`src/rtl/lsu_pkg.sv`:
```
// Shared types and default widths for the load/store unit.
package lsu_pkg;

  localparam int unsigned DATA_W  = 24;
  localparam int unsigned ADDR_W  = 24;
  localparam int unsigned MATCH_W = 12;

  typedef struct packed {
    logic [ADDR_W-1:0] addr;
    logic [DATA_W-1:0] data;
  } sb_entry_t;

  typedef enum logic {
    StIdle,
    StFence
  } fence_state_e;

endpackage

```
`src/rtl/store_buffer.sv`:
```
// In-order circular store buffer with a youngest-match address lookup.
module store_buffer #(
  parameter int unsigned DATA_W   = 24,
  parameter int unsigned ADDR_W   = 24,
  parameter int unsigned MATCH_W  = 12,
  parameter int unsigned SB_DEPTH = 4
) (
  input  logic              clock,
  input  logic              reset,
  input  logic              push,
  input  logic [ADDR_W-1:0] push_addr,
  input  logic [DATA_W-1:0] push_data,
  input  logic              pop,
  input  logic [ADDR_W-1:0] lookup_addr,
  output logic [ADDR_W-1:0] head_addr,
  output logic [DATA_W-1:0] head_data,
  output logic              full,
  output logic              empty,
  output logic              hit,
  output logic [DATA_W-1:0] hit_data
);

  localparam int unsigned PtrW = $clog2(SB_DEPTH);
  localparam int unsigned CntW = PtrW + 1;

  logic [ADDR_W-1:0] addr_q [SB_DEPTH];
  logic [DATA_W-1:0] data_q [SB_DEPTH];
  logic [PtrW-1:0]   wr_ptr_q, rd_ptr_q;
  logic [CntW-1:0]   count_q;
  logic [PtrW-1:0]   idx;

  assign full      = (count_q == CntW'(SB_DEPTH));
  assign empty     = (count_q == '0);
  assign head_addr = addr_q[rd_ptr_q];
  assign head_data = data_q[rd_ptr_q];

  // Pointer, count and storage update; push and pop together keep count steady.
  always_ff @(posedge clock) begin
    if (reset) begin
      wr_ptr_q <= '0;
      rd_ptr_q <= '0;
      count_q  <= '0;
    end else begin
      if (push) begin
        addr_q[wr_ptr_q] <= push_addr;
        data_q[wr_ptr_q] <= push_data;
        wr_ptr_q         <= wr_ptr_q + PtrW'(1);
      end
      if (pop) begin
        rd_ptr_q <= rd_ptr_q + PtrW'(1);
      end
      if (push && !pop) begin
        count_q <= count_q + CntW'(1);
      end else if (pop && !push) begin
        count_q <= count_q - CntW'(1);
      end
    end
  end

  // Walk live entries oldest to youngest so the last match wins.
  always_comb begin
    hit      = 1'b0;
    hit_data = '0;
    idx      = '0;
    for (int i = 0; i < int'(SB_DEPTH); i++) begin
      idx = rd_ptr_q + PtrW'(i);
      if ((CntW'(i) < count_q) &&
          (addr_q[idx][MATCH_W-1:0] == lookup_addr[MATCH_W-1:0])) begin
        hit      = 1'b1;
        hit_data = data_q[idx];
      end
    end
  end

endmodule

```
`src/rtl/load_store_unit.sv`:
```
// Memory-stage load/store initiator with a posted store buffer and fence.
// Optional feature: define LSU_STORE_FWD_EN to answer aliasing loads from the
// store buffer; otherwise such loads are held until the alias has drained.
module load_store_unit #(
  parameter int unsigned DATA_W   = lsu_pkg::DATA_W,
  parameter int unsigned ADDR_W   = lsu_pkg::ADDR_W,
  parameter int unsigned MATCH_W  = lsu_pkg::MATCH_W,
  parameter int unsigned SB_DEPTH = 4
) (
  input  logic              clock,
  input  logic              reset,
  input  logic              req_valid,
  output logic              req_ready,
  input  logic              req_write,
  input  logic [ADDR_W-1:0] req_addr,
  input  logic [DATA_W-1:0] req_wdata,
  output logic              resp_valid,
  output logic [DATA_W-1:0] resp_rdata,
  input  logic              drain_req,
  output logic              sb_busy,
  output logic              memWrite,
  output logic              memRead,
  output logic [ADDR_W-1:0] address,
  output logic [DATA_W-1:0] write_data,
  input  logic [DATA_W-1:0] read_data
);

  import lsu_pkg::*;

  fence_state_e      state_q, state_d;
  logic              full, empty, hit;
  logic [DATA_W-1:0] hit_data, head_data, load_data;
  logic [ADDR_W-1:0] head_addr;
  logic              fence_active, store_ok, load_ok;
  logic              load_acc, store_acc, mem_load, push, pop;
  logic              resp_valid_q;
  logic [DATA_W-1:0] resp_rdata_q;

  assign fence_active = (state_q == StFence);
  // No pass-through: a full buffer refuses stores even while it drains.
  assign store_ok     = !fence_active && !full;

`ifdef LSU_STORE_FWD_EN
  assign load_ok   = !fence_active && !full;
  assign mem_load  = load_acc && !hit;
  assign load_data = hit ? hit_data : read_data;
`else
  assign load_ok   = !fence_active && !full && !hit;
  assign mem_load  = load_acc;
  assign load_data = read_data;
  logic unused_hit_data;
  assign unused_hit_data = ^hit_data;
`endif

  assign req_ready = req_write ? store_ok : load_ok;
  assign load_acc  = req_valid && !req_write && load_ok;
  assign store_acc = req_valid && req_write && store_ok;

  // A memory load owns the port; otherwise any buffered store drains.
  assign push = store_acc && !reset;
  assign pop  = !empty && !mem_load && !reset;

  assign memRead    = mem_load && !reset;
  assign memWrite   = pop;
  assign address    = memRead ? req_addr : (memWrite ? head_addr : '0);
  assign write_data = memWrite ? head_data : '0;

  assign sb_busy    = !empty || fence_active;
  assign resp_valid = resp_valid_q;
  assign resp_rdata = resp_rdata_q;

  store_buffer #(
    .DATA_W  (DATA_W),
    .ADDR_W  (ADDR_W),
    .MATCH_W (MATCH_W),
    .SB_DEPTH(SB_DEPTH)
  ) u_store_buffer (
    .clock      (clock),
    .reset      (reset),
    .push       (push),
    .push_addr  (req_addr),
    .push_data  (req_wdata),
    .pop        (pop),
    .lookup_addr(req_addr),
    .head_addr  (head_addr),
    .head_data  (head_data),
    .full       (full),
    .empty      (empty),
    .hit        (hit),
    .hit_data   (hit_data)
  );

  // Fence state register.
  always_ff @(posedge clock) begin
    if (reset) begin
      state_q <= StIdle;
    end else begin
      state_q <= state_d;
    end
  end

  // Fence next state: leave one cycle after the buffer is seen empty.
  always_comb begin
    state_d = state_q;
    unique case (state_q)
      StIdle:  if (drain_req) state_d = StFence;
      StFence: if (empty) state_d = StIdle;
      default: state_d = StIdle;
    endcase
  end

  // Load response register: one-cycle valid pulse with captured data.
  always_ff @(posedge clock) begin
    if (reset) begin
      resp_valid_q <= 1'b0;
      resp_rdata_q <= '0;
    end else begin
      resp_valid_q <= load_acc;
      if (load_acc) begin
        resp_rdata_q <= load_data;
      end
    end
  end

endmodule

```
`config.mk`:
```
export PLATFORM = ihp-sg13g2
export DESIGN_NAME = load_store_unit
export DESIGN_NICKNAME = d
export VERILOG_FILES = /design/src/rtl/lsu_pkg.sv /design/src/rtl/store_buffer.sv /design/src/rtl/load_store_unit.sv
export SDC_FILE = /design/constraint.sdc
export NUM_CORES = 1
export LEC_CHECK = 0
export BUFFER_PORTS_ARGS = -buffer_cell sg13g2_buf_2
export CAP_MARGIN = 10
export CORE_MARGIN = 18
export CORE_UTILIZATION = 50
export CTS_CLUSTER_SIZE = 8
export DETAILED_ROUTE_END_ITERATION = 8
export PLACE_DENSITY = 0.83
export SLEW_MARGIN = 5
export SYNTH_ARGS = -nofsm -noshare
export SYNTH_HDL_FRONTEND = slang
export SYNTH_SLANG_ARGS = --single-unit
```
`constraint.sdc`:
```
create_clock -name clock -period 1.5 [get_ports clock]
set_input_delay 0.15 -clock clock [delete_from_list [all_inputs] [get_ports clock]]
set_output_delay 0.15 -clock clock [all_outputs]
set_load 0.01 [all_outputs]
```
After elaboration in Yosys (flattened, before gate mapping)
Memory sizes are Yosys's and may differ from the RTL's. A register that Yosys moved wholly into a read port is not among the register bits.
Index checks and enable logic that the tools add are counted.
- memory bits (writable): 192
- logic and storage cells: 72
- memories: 2
- output and inout bits: 77
- register bits after elaboration: 33
- memories (memory ; words ; width ; read ports ; clocked after memory_dff ; wr ports ; line ; text):
    u_store_buffer.addr_q ; 4 ; 24 ; 4 ; 1 ; 1 ; store_buffer.sv:26 ; logic [ADDR_W-1:0] addr_q [SB_DEPTH];
    u_store_buffer.data_q ; 4 ; 24 ; 1 ; 1 ; 1 ; store_buffer.sv:27 ; logic [DATA_W-1:0] data_q [SB_DEPTH];
- bitwise operators: 1
- magnitude comparators: 4
- equal/unequal tests: 5
- multiplexer cells: 20
- reductions and logical operators: 28
- add/sub/neg operators: 6
- operators by type and width (cell ; number):
    two-way mux 24 bit ; 3
    equality test 12 bit ; 4
    logical AND 1 bit ; 16
    two-way mux 1 bit ; 10
    logical NOT 1 bit ; 9
    two-way mux 2 bit ; 4
    < comparator 1 x 3 -> 1 bit, first input constant ; 2
    < comparator 2 x 3 -> 1 bit, first input constant ; 2
    two-way mux 3 bit ; 2
    adder 2 x 1 -> 2 bit, second input constant ; 2
    adder 2 bit, second input constant ; 2
    adder 3 x 1 -> 3 bit, second input constant ; 1
    equality test 3 bit, second input constant ; 1
    logical NOT 3 bit ; 1
    subtractor 3 x 1 -> 3 bit, second input constant ; 1
    one-hot mux 1 bit (2 select lines) ; 1
    nonzero test 2 bit ; 1
    logical OR 1 bit ; 1
    NOT 1 bit ; 1

Depth between registers and ports, before layout
Gate-level depths: netlist (run 1).
An unclocked memory read counts as a cell.
- depth in word-level cells: 16
- depth in mapped cells: 14

Hierarchy
A second synthesis (run 1) with hierarchy kept.
- cells, all modules: 1339
- area, all modules: 27018.0 sq um
- by module, submodules not included (module ; cells an instance ; times used ; area an instance (sq um) ; seq. area each (sq um)):
    store_buffer ; 1105 ; 1 ; 23187.8 ; 9846.7
    load_store_unit ; 234 ; 1 ; 3830.2 ; 1273.7

Worst setup path after synthesis (run 1)
Ideal clock, no wire load.
- path type: reg2out
- start: register (tool-made name)
- end: output port address[10]
- data arrival time: 1540 ps
- path slack: -190 ps
- required time: 1350 ps
- cell stages (with the launch flop): 13
- path through: dfrbpq_1 buf_8 buf_16 mux4_1 xor2_1 nor4_2 nand4_1 or4_1 nand3_1 buf_8 nor2_2 buf_8 o21ai_1
- RTL lines (what ; line ; text):
    to (decl) ; load_store_unit.sv:23 ; output logic [ADDR_W-1:0] address,

Worst setup path in the final report (run 1)
- start: register u_store_buffer.rd_ptr_q[0]
- end: output port address[11]
- cells in the longest elaborated chain, start to end: 15
- elaborated cells on any way between the ends: 22
- RTL lines (what ; line ; text):
    from (decl) ; store_buffer.sv:28 ; logic [PtrW-1:0] wr_ptr_q, rd_ptr_q;
    from (signal assigned) ; store_buffer.sv:50 ; rd_ptr_q <= rd_ptr_q + PtrW'(1);
    adder 2 x 1 -> 2 bit ; store_buffer.sv:66 ; idx = rd_ptr_q + PtrW'(i);
    memory read (4 x 24 bit) (*) ; - ;
    equality test 12 bit ; store_buffer.sv:68 ; (addr_q[idx][MATCH_W-1:0] == lookup_addr[MATCH_W-1:0])) begin
    logical AND 1 bit ; store_buffer.sv:67 ; if ((CntW'(i) < count_q) &&
    two-way mux 1 bit (2 in a row) ; store_buffer.sv:67 ;
    two-way mux 1 bit (*) ; store_buffer.sv:67 ;
    logical NOT 1 bit (*) ; load_store_unit.sv:48 ; assign load_ok = !fence_active && !full && !hit;
    logical AND 1 bit (*) ; load_store_unit.sv:48 ;
    logical AND 1 bit (*) ; load_store_unit.sv:56 ; assign load_acc = req_valid && !req_write && load_ok;
    logical NOT 1 bit ; load_store_unit.sv:61 ; assign pop = !empty && !mem_load && !reset;
    logical AND 1 bit (2 in a row) ; load_store_unit.sv:61 ;
    two-way mux 24 bit ; load_store_unit.sv:65 ; assign address = memRead ? req_addr : (memWrite ? head_addr : '0);
    two-way mux 24 bit (*) ; load_store_unit.sv:65 ;
Every way passes the cells marked *; elsewhere a longest branch is shown, timed or not.

==> results by group, run 1 <==
Yosys
  – Yosys Warn Count: 1
  – Top post-synthesis cells by area: dfrbpq_1 (50%), mux2_1 (18%), mux4_1 (12%)
  – Top_reg_cell synth: dfrbpq_1
  – Syn Inst Count: 932
  – Area leader, netlist: dfrbpq_1
  – Synth Register Bits: between 200 and 250
  – Count of cell types in the netlist: 35
  – Post-Syn Area: 22300 um^2
  – Commonest cells post-synth: dfrbpq_1 (227), mux2_1 (219), mux4_1 (69)
  – Most common cell in the netlist: dfrbpq_1
  – Sequential cell area fraction in the yosys report: 0.499
  – Top cell type's share of synthesized area: 0.499
  – Synthesized area per cell: roughly 24 um^2

Pwr
  – Power Dens Cells: 673 nW/um^2
  – Max IR drop VDD: 10.7 mV
  – P_leak: approximately 1200 nW
  – Total Power: 20.0 mW

CTS
  – Hold buffer count at CTS: 0
  – Num CTS Buffers: 38
  – Clock Latency Late Sink: 0.29 ns
  – Root buffer cell: buf_8
  – Max clock buf depth: 3
  – H-tree depth: 3
  – Clock slew at reported path FFs: about 0.020 ns
  – CTS tree: done
  – Clk sink count: 227

Finish
  – Share of layout cells above drive strength 1: 0.224
  – # fillers: 1816
  – # nets final: about 1600
  – Antenna diode count: 0
  – Finished Cell Area: 29700 um^2
  – Area Growth Syn to Fin: 33.3%

Routing
  – Vias after detailed routing: ~9400
  – Number of routed nets with antenna violations: 0
  – Residual DRC: 0
  – Avg WL per Cell: 31.2 um
  – DRT Pass-1 Iters: 5
  – Total wire length: 48.6 mm
  – Initial drt markers: 497
  – Vias per cell: 6.03

Floorplan
  – Initial Utilization: 0.508
  – Die Ht: 247 um
  – Die width: 247 um
  – Core area: 43800 um^2
  – Ports: 154
  – Std-Cell Rows: 55
  – Die area: between 60000 and 70000 um^2
  – N_taps: 0

STA
  – Final period util: 1.53
  – Worst slew pin tran: 0.374 ns
  – Clock Skews: between 0.009 and 0.01 ns
  – Crit path time final: ~2.3 ns
  – Fmax: 0.437 GHz
  – Final hold vios: 0
  – RSZ-0062 raised after global routing: yes
  – Pins over their slew limit: 0
  – Worst setup margin: -0.790 ns
  – Max-fanout violation count: 0
  – Setup violations, final: 83
  – Relative slew margins: 0.851

Global route
  – Initial antenna violation count: 0
  – Largest net degree at the start of global routing: 9
  – First-pass GRT wire length: 73.4 mm
  – GRT Total Usage: 0.103
  – Vias in the first global route: just under 10000
  – Congestion Overflow GR: 0

Critical path
  – Critical path cell sequence: buf_1 > buf_8 > mux2_1 > xnor2_1 > nand4_1 > mux2_1 > or4_1 > nand3_1 > nor2_2 > buf_4 > buf_16 > buf_8 > o21ai_1 > buf_2
  – CP Launch Type: flip-flop
  – Worst r2r dst: resp_valid
  – Critical path required time: ~1.4 ns
  – Crit-path slowest cell: dfrbpq_2
  – Crit-path max FO: 8
  – Critical Path AT: ~2.1 ns
  – Critical path's largest stage delay: 0.24 ns
  – WS Path Type: flip-flop to output port
  – R2r worst-path depth: 19
  – Endpoint type of the worst setup path: output port
  – R2R Path Start: u_store_buffer.rd_ptr_q[0]
  – Reg2reg setup slack: -0.73 ns

Placed design
  – Buffers on Ports: 153
  – Area post-placement: between 20000 and 30000 um^2
  – RePlAce Congestion: around 0.52
  – DP HPWL: 36.6 mm

Hold path
  – Hold Path Stages: 3
  – WHS Endpoint: resp_rdata[9]
  – Class of the most critical hold timing path: input port to flip-flop
  – Hold path startpoint: read_data[9]

Status
  – Failing checks: negative setup slack
  – Outcome: complete, but fails checks

Job
  – Max cap viols: 0
[metal layers]
| layer | routed length, um | part of all wire | global-route usage |
|---|---|---|---|
| Metal5 | 25 | 0.00051 | 0 |
| Metal4 | 1810 | 0.037 | 0.00506 |
| Metal3 | 19100 | 0.39 | 0.147 |
| Metal2 | 27600 | 0.57 | 0.276 |
[sequential cells by signal (all words and copies together) (netlist names), named ones only]
| name | cells |
|---|---|
| u_store_buffer.count_q | 3 |
| u_store_buffer.wr_ptr_q | 2 |
| u_store_buffer.data_q | 96 |
| resp_rdata | 24 |
| resp_valid | 1 |
| u_store_buffer.addr_q | 96 |
| fence_active | 1 |
| u_store_buffer.rd_ptr_q | 2 |
[what timing repair did]
action | 4_1_cts | 5_1_grt
pin swaps | 28 | 18
gates resized for setup | 64 | 38
endpoints found under the hold margin | 0 | 0
setup buffers | 28 | 8
setup endpoints to repair | 171 | 263
[final cells by class]
type / instances / area, um^2 / share of cell area
Clock buffer: 42 / 1710 / 0.0576
Multi-Input combinational cell: 606 / 9980 / 0.336
Timing Repair Buffer: 452 / 5180 / 0.174
Tie cell: 227 / 1650 / 0.0555
Inverter: 6 / 32.7 / 0.00110
Sequential cell: 227 / 11100 / 0.375
[through the flow]
stage | setup WS, ns | instances | TNS (ns) | util | hold slack (ns)
5_1_grt | -0.887 | 1560 | -60.76 | 0.677 | 0.00435
2_1_floorplan | -0.159 | 1158 | -9.05 | - | 0.259
6_report | -0.790 | 1560 | -52.71 | 0.677 | 0.0402
4_1_cts | -0.741 | 1552 | -49.53 | 0.670 | 0.0137
3_3_place_gp | -0.501 | 1484 | -34.31 | 0.614 | 0.293
3_5_place_dp | -0.559 | 1484 | -37.90 | 0.614 | 0.301
[power breakdown]
group / switching (mW) / total (mW) / internal, mW
Clock: 1.85 / 5.48 / 3.63
Combinational: 1.83 / 4.59 / 2.77
Sequential: 0.409 / 9.90 / 9.49
Total: 4.09 / 20.0 / 15.9
[worst max-delay path, delay by kind of cell (launching register included)]
family          cells  cell delay, ns
flops               1            0.24
compound gates      1            0.11
xor+xnor            1            0.14
mux                 2            0.32
simple gates        4            0.46
buf+inv             6            0.58
[how the worst max path moves through the flow]
stage               depth (start not counted)  slack (ns)             end                        from
floorplan                                  12       -0.16  write_data[18]                   flip-flop
global placement                           12       -0.50  resp_rdata[12]  u_store_buffer.rd_ptr_q[1]
detailed placement                         12       -0.56  resp_rdata[15]  u_store_buffer.rd_ptr_q[1]
CTS                                        12       -0.74  write_data[23]  u_store_buffer.rd_ptr_q[0]
global route                               13       -0.89     address[18]  u_store_buffer.rd_ptr_q[0]
finish                                     14       -0.79     address[11]  u_store_buffer.rd_ptr_q[0]
[cells by family (layout without fill, tap and decap cells)]
family	count (synthesis)	count (layout)	share of synthesized area
AO/OA/AOI/OAI	89	89	0.0373
buffers and inverters	98	500	0.0538
flip-flops	227	227	0.499
other	1	227	0.000326
multiplexers	289	289	0.297
AND/OR/NAND/NOR	177	177	0.0786
XOR/XNOR	51	51	0.0332
[cells in the final DEF (no fill, tap or decap), types with 2 or more instances in the layout]
cell	count
or2_1	4
mux4_1	69
tiehi	227
inv_1	6
a221oi_1	4
or3_1	2
buf_16	41
a21oi_1	29
and2_1	4
dfrbpq_2	6
mux2_1	219
buf_1	165
nand3b_1	2
buf_8	77
o21ai_1	52
nand2b_1	4
nor2b_1	4
nand3_1	32
and3_1	24
buf_4	18
xnor2_1	34
dfrbpq_1	221
nand4_1	30
nor3_1	4
or4_1	4
nor2_1	16
buf_2	193
nor2_2	3
a21oi_2	3
nand2_1	36
xor2_1	17
nor4_2	5
(Power assumes the default switching activity.)
==> run 2: changes to the inputs <==
==> constraint.sdc (replaced) <==
create_clock -name clock -period 1.9 [get_ports clock]
set_input_delay 0.19 -clock clock [delete_from_list [all_inputs] [get_ports clock]]
set_output_delay 0.19 -clock clock [all_outputs]
set_load 0.01 [all_outputs]
==> run 2 against run 1 <==
Net effect: the run still ends with negative setup slack unresolved; critical path depth fell by 1; utilization fell by 3.4 points; clock-buffer cell count stayed put; clock skew increased by 0.0053 ns; die area is the same; sequential power is 21% lower; clock power fell by 21%; total power is 23% lower; worst setup slack improved by 0.37 ns; sequential share of layout area is 1.9 points higher; first-iteration DRC count is 12% higher; register-to-register slack better by 0.70 ns; critical endpoint is now write_data[12]; largest cell class unchanged.
==> results by group, run 2 (synthesis gave the netlist of run 1 again) <==
Status
  – Outcome: complete, but fails checks
  – Failing checks: negative setup slack

Placed design
  – Buffers on Ports: ~150
  – Pre-CTS WS: -0.153 ns
  – Area post-placement: 25900 um^2
  – DP HPWL: between 30 and 40 mm
  – RePlAce Congestion: between 0.5 and 0.6

Hold path
  – Hold path startpoint: read_data[0]
  – Class of the most critical hold timing path: input port to flip-flop

Finish
  – # nets final: 1525
  – Most frequent cells in the layout: tiehi (227), dfrbpq_1 (225), mux2_1 (219)
  – Finished Cell Area: 28200 um^2
  – Area Growth Syn to Fin: 26.6%
  – Antenna diode count: 0
  – Commonest non-fill, non-tap cell in the layout: tiehi
  – Share of layout cells above drive strength 1: 0.199

STA
  – Worst slew pin tran: ~0.37 ns
  – Fmax: 0.431 GHz
  – RSZ-0062 raised after global routing: yes
  – Worst setup margin: -0.419 ns
  – Clock Skews: 0.0144 ns
  – Setup TNS: -18.50 ns
  – Final period util: 1.22
  – Setup violations, final: 65
  – Max-fanout violation count: 0
  – Relative slew margins: 0.851
  – Final hold vios: 0
  – Crit path time final: 2.32 ns
  – Pins over their slew limit: 0

Global route
  – Initial antenna violation count: 0
  – GRT Total Usage: 0.0985
  – Largest net degree at the start of global routing: 9
  – Vias in the first global route: 9490
  – First-pass GRT wire length: 70.1 mm
  – Congestion Overflow GR: 0

CTS
  – Hold buffer count at CTS: 0
  – Root buffer cell: buf_8
  – H-tree depth: 3
  – Clock slew at reported path FFs: 0.02 ns
  – Clock Latency Late Sink: 0.29 ns
  – CTS tree: done
  – Clk sink count: 227
  – Max clock buf depth: 3
  – Num CTS Buffers: 38

Job
  – Max cap viols: 0

Floorplan
  – Initial Utilization: 0.508
  – Core area: between 40000 and 50000 um^2
  – Die area: 61000 um^2
  – Ports: 154
  – Die width: 247 um
  – Die Ht: 247 um
  – N_taps: 0
  – Std-Cell Rows: 55

Routing
  – Residual DRC: 0
  – Vias per cell: 6.16
  – Total wire length: around 47 mm
  – WL Metal4: about 1.3 mm
  – Initial drt markers: about 560
  – DRT Pass-1 Iters: 5
  – Vias after detailed routing: 8925
  – WL Metal3: around 20 mm
  – Avg WL per Cell: 32.4 um
  – Number of routed nets with antenna violations: 0
  – WL Metal2: 26.0 mm

Critical path
  – Worst Setup SP: u_store_buffer.rd_ptr_q[0]
  – WS Path Type: flip-flop to output port
  – Crit-path max FO: 8
  – Critical path's largest stage delay: 0.20 ns
  – Critical path required time: 1.71 ns
  – Critical path cell sequence: buf_8 > buf_1 > buf_8 > mux2_1 > xnor2_1 > nand4_1 > mux2_1 > or4_1 > and3_2 > nand2_2 > buf_8 > and3_1 > buf_2
  – Top delay family on crit path: simple AND/OR/NAND/NOR gates
  – R2R Path Start: u_store_buffer.rd_ptr_q[0]
  – Reg2reg setup slack: -0.03 ns
  – Crit-path slowest cell: dfrbpq_2
  – CP Launch Type: flip-flop
  – Critical Path AT: 2.13 ns
  – Endpoint type of the worst setup path: output port
  – Worst Path Buf+Inv: 5
  – Cell mode on critical path: buf_8

Pwr
  – Max IR drop VDD: about 4.7 mV
  – Power Dens Cells: roughly 550 nW/um^2
  – P_leak: 1200 nW
run 2: changes by cell type in the layout (fill, tap and decap cells not counted), sizes merged:
cell	change
buf	-110
run 2: routing by layer:
metal,vias up,share of wire,track usage
Metal5,-,0.00013,0
Metal4,2,0.029,0.00185
Metal2,4207,0.55,0.254
Metal1,4505,-,-
Metal3,211,0.42,0.149
run 2: final cells by class:
type	instances	area [um^2]
clock buffers	42	1710
fillers	1969	15600
inverters	6	32.7
multi-input cells	606	9960
flip-flops and latches	227	11100
tie cells	227	1650
repair buffers	342	3730
run 2: path summary, 6_finish.rpt:
check	end	cells past startpoint
setup / recovery	write_data[12]	13
hold reg to reg	resp_rdata[3]	2
hold / removal	resp_rdata[0]	3
setup reg to reg	resp_rdata[6]	15
run 2: stage by stage:
step	util	hold slack, ns	cells	power (mW)
after floorplan	-	0.299	1158	10.2
after global placement	0.592	0.294	1390	11.0
after detailed placement	0.592	0.299	1390	11.1
after CTS	0.636	0.0540	1442	15.4
after global routing	0.644	0.0361	1450	15.9
final	0.644	0.0762	1450	15.5
run 2: what timing repair did:
action                     in CTS  in global routing
setup buffers                  10                  9
pin swaps                      21                 38
gates resized for setup        20                 28
setup endpoints to repair      78                 92
run 2: worst reg2reg max path, delay by kind of cell (launching register included):
kind / cells / stage delay [ns]
xor+xnor: 1 / 0.11
buf+inv: 7 / 0.63
compound gates: 2 / 0.16
simple gates: 3 / 0.41
mux: 2 / 0.29
flops: 1 / 0.20
run 2: power by group:
part / total (mW) / internal (mW) / switching, mW
Sequential: 7.84 / 7.49 / 0.350
Clock: 4.31 / 2.87 / 1.45
Combinational: 3.31 / 1.96 / 1.35
==> run 3: changes to the inputs <==
--- a/config.mk
+++ b/config.mk
@@ -11,8 +11,9 @@
 export CORE_UTILIZATION = 50
 export CTS_CLUSTER_SIZE = 8
 export DETAILED_ROUTE_END_ITERATION = 8
-export PLACE_DENSITY = 0.83
+export PLACE_DENSITY = 0.82
 export SLEW_MARGIN = 5
 export SYNTH_ARGS = -nofsm -noshare
 export SYNTH_HDL_FRONTEND = slang
+export SYNTH_HIERARCHICAL = 1
 export SYNTH_SLANG_ARGS = --single-unit
==> run 3 against run 2 <==
Net effect: the run still ends with negative setup slack unresolved; sequential share of layout area is 0.68 points lower; global-route usage down 0.79 points; routed wire length down 8.0%; flip-flop and latch count stayed put; synthesized area rose by 1.5%; die area rose by 1.3%; critical path depth is the same; non-clock buffer count grew 25; critical path type unchanged; highest routed layer unchanged.
==> results by group, run 3 <==
Critical path
  – Crit-path max FO: 8
  – Critical path required time: 1.71 ns
  – Critical path's largest stage delay: 0.29 ns
  – CP Launch Type: flip-flop
  – Worst Path Buf+Inv: 4
  – Endpoint type of the worst setup path: output port
  – Crit-path slowest cell: mux4_1
  – Critical path cell sequence: mux4_1 > xor2_1 > nor4_2 > nand4_1 > nor4_2 > nand3b_1 > nor2_2 > buf_1 > nand3_1 > buf_2 > buf_8 > and3_1 > buf_2
  – WS Path Type: flip-flop to output port
  – Top delay family on crit path: simple AND/OR/NAND/NOR gates
  – Critical Path AT: 2.30 ns

Global route
  – Vias in the first global route: slightly above 9000
  – First-pass GRT wire length: 65.6 mm
  – Initial antenna violation count: 0
  – Largest net degree at the start of global routing: 9
  – GRT Total Usage: 0.0906
  – Congestion Overflow GR: 0

Finish
  – Share of layout cells above drive strength 1: 0.189
  – Antenna diode count: 0
  – # fillers: 2079
  – Area Growth Syn to Fin: 27.0%
  – # nets final: 1580
  – Most frequent cells in the layout: mux2_1 (273), tiehi (227), dfrbpq_1 (224)
  – Commonest non-fill, non-tap cell in the layout: mux2_1

Routing
  – DRT Pass-1 Iters: 4
  – Number of routed nets with antenna violations: 0
  – Residual DRC: 0
  – Avg WL per Cell: 28.7 um
  – Initial drt markers: 330
  – Total wire length: 43.2 mm
  – Vias per cell: between 5 and 6
  – Vias after detailed routing: 8604

Status
  – Failing checks: negative setup slack
  – Outcome: complete, but fails checks

Floorplan
  – N_taps: 0
  – Die width: 249 um
  – Die area: 61800 um^2
  – Std-Cell Rows: 56
  – Ports: 154
  – Core area: 44900 um^2
  – Die Ht: 249 um
  – Initial Utilization: 0.503

CTS
  – Root buffer cell: buf_8
  – Num CTS Buffers: 38
  – Clk sink count: 227
  – Max clock buf depth: 3
  – Clock Latency Late Sink: between 0.2 and 0.3 ns
  – Clock slew at reported path FFs: 0.02 ns
  – CTS tree: done
  – Hold buffer count at CTS: 0
  – H-tree depth: 3

STA
  – Clock Skews: 0.00719 ns
  – Max-fanout violation count: 0
  – Fmax: 0.402 GHz
  – Final hold vios: 0
  – Final period util: 1.31
  – Crit path time final: 2.49 ns
  – Setup violations, final: 83
  – Worst setup margin: -0.587 ns
  – Worst slew pin tran: 0.400 ns
  – RSZ-0062 raised after global routing: yes
  – Relative slew margins: 0.841
  – Pins over their slew limit: 0

Pwr
  – Sw Ratio: 0.209
  – Power Dens Cells: 581 nW/um^2
  – Comb pwr share: 0.267
  – Total Power: 16.7 mW
  – Clock group share of total power: 0.257
  – Sequential power share: 0.476
  – P_leak: 1230 nW
  – NetSw: 3.49 mW
  – Max IR drop VDD: roughly 5.8 mV
  – Pint: 13.2 mW

Placed design
  – Pre-CTS WS: -0.493 ns
  – RePlAce Congestion: between 0.5 and 0.6
  – DP HPWL: 33.4 mm
  – Buffers on Ports: roughly 150

Yosys
  – Yosys Warn Count: 4
  – Synthesized area per cell: 23.5 um^2
  – Post-Syn Area: about 23000 um^2
  – Syn Inst Count: 960

Job
  – Max cap viols: 0

Hold path
  – Class of the most critical hold timing path: input port to flip-flop
run 3: through the flow:
step	util	hold WS (ns)	cells	cell area [um^2]	TNS, ns
floorplan	-	0.299	1185	24300	-1.01
global placement	0.591	0.308	1446	26500	-28.74
detailed placement	0.591	0.309	1446	26500	-29.60
CTS	0.633	0.0847	1498	28400	-36.06
global route	0.639	0.0810	1505	28700	-46.96
finish	0.639	0.116	1505	28700	-31.89
run 3: path summary, 6_finish.rpt:
path	startpoint	endpoint	slack [ns]	cells past startpoint
max	flip-flop	write_data[13]	-0.59	13
min	req_wdata[15]	u_store_buffer/data_q[0][15]	0.12	2
min reg2reg	u_store_buffer/data_q[3][7]	u_store_buffer/data_q[3][7]	0.31	1
max reg2reg	flip-flop	u_store_buffer/count_q[1]	-0.38	15
run 3: cell type report:
type	count	area [um^2]	share of cell area
Sequential cell	227	11100	0.388
Tie cell	227	1650	0.0574
Inverter	15	83.5	0.00291
Clock buffer	42	1710	0.0596
Timing Repair Buffer	367	3700	0.129
Multi-Input combinational cell	627	10400	0.363
run 3: what timing repair did:
item                       4_1_cts  5_1_grt
setup endpoints to repair       83      160
pin swaps                       13        6
setup buffers                   11       10
gates resized for setup         21       38
run 3: metal layers:
| metal | track usage | vias up | routed length (um) |
|---|---|---|---|
| Metal2 | 0.226 | 3953 | 23300 |
| Metal5 | 0 | - | 35 |
| Metal1 | - | 4533 | - |
| Metal4 | 0.00191 | 3 | 796 |
| Metal3 | 0.143 | 115 | 19000 |
run 3: power by group through the flow:
stage | Sequential [mW] | Combinational (mW) | Clock, mW
6_report | 7.94 | 4.46 | 4.29
5_1_grt | 8.01 | 4.79 | 4.51
3_3_place_gp | 7.96 | 4.22 | 0
4_1_cts | 7.94 | 4.39 | 4.33
3_5_place_dp | 7.99 | 4.25 | 0
2_1_floorplan | 7.85 | 3.19 | 0
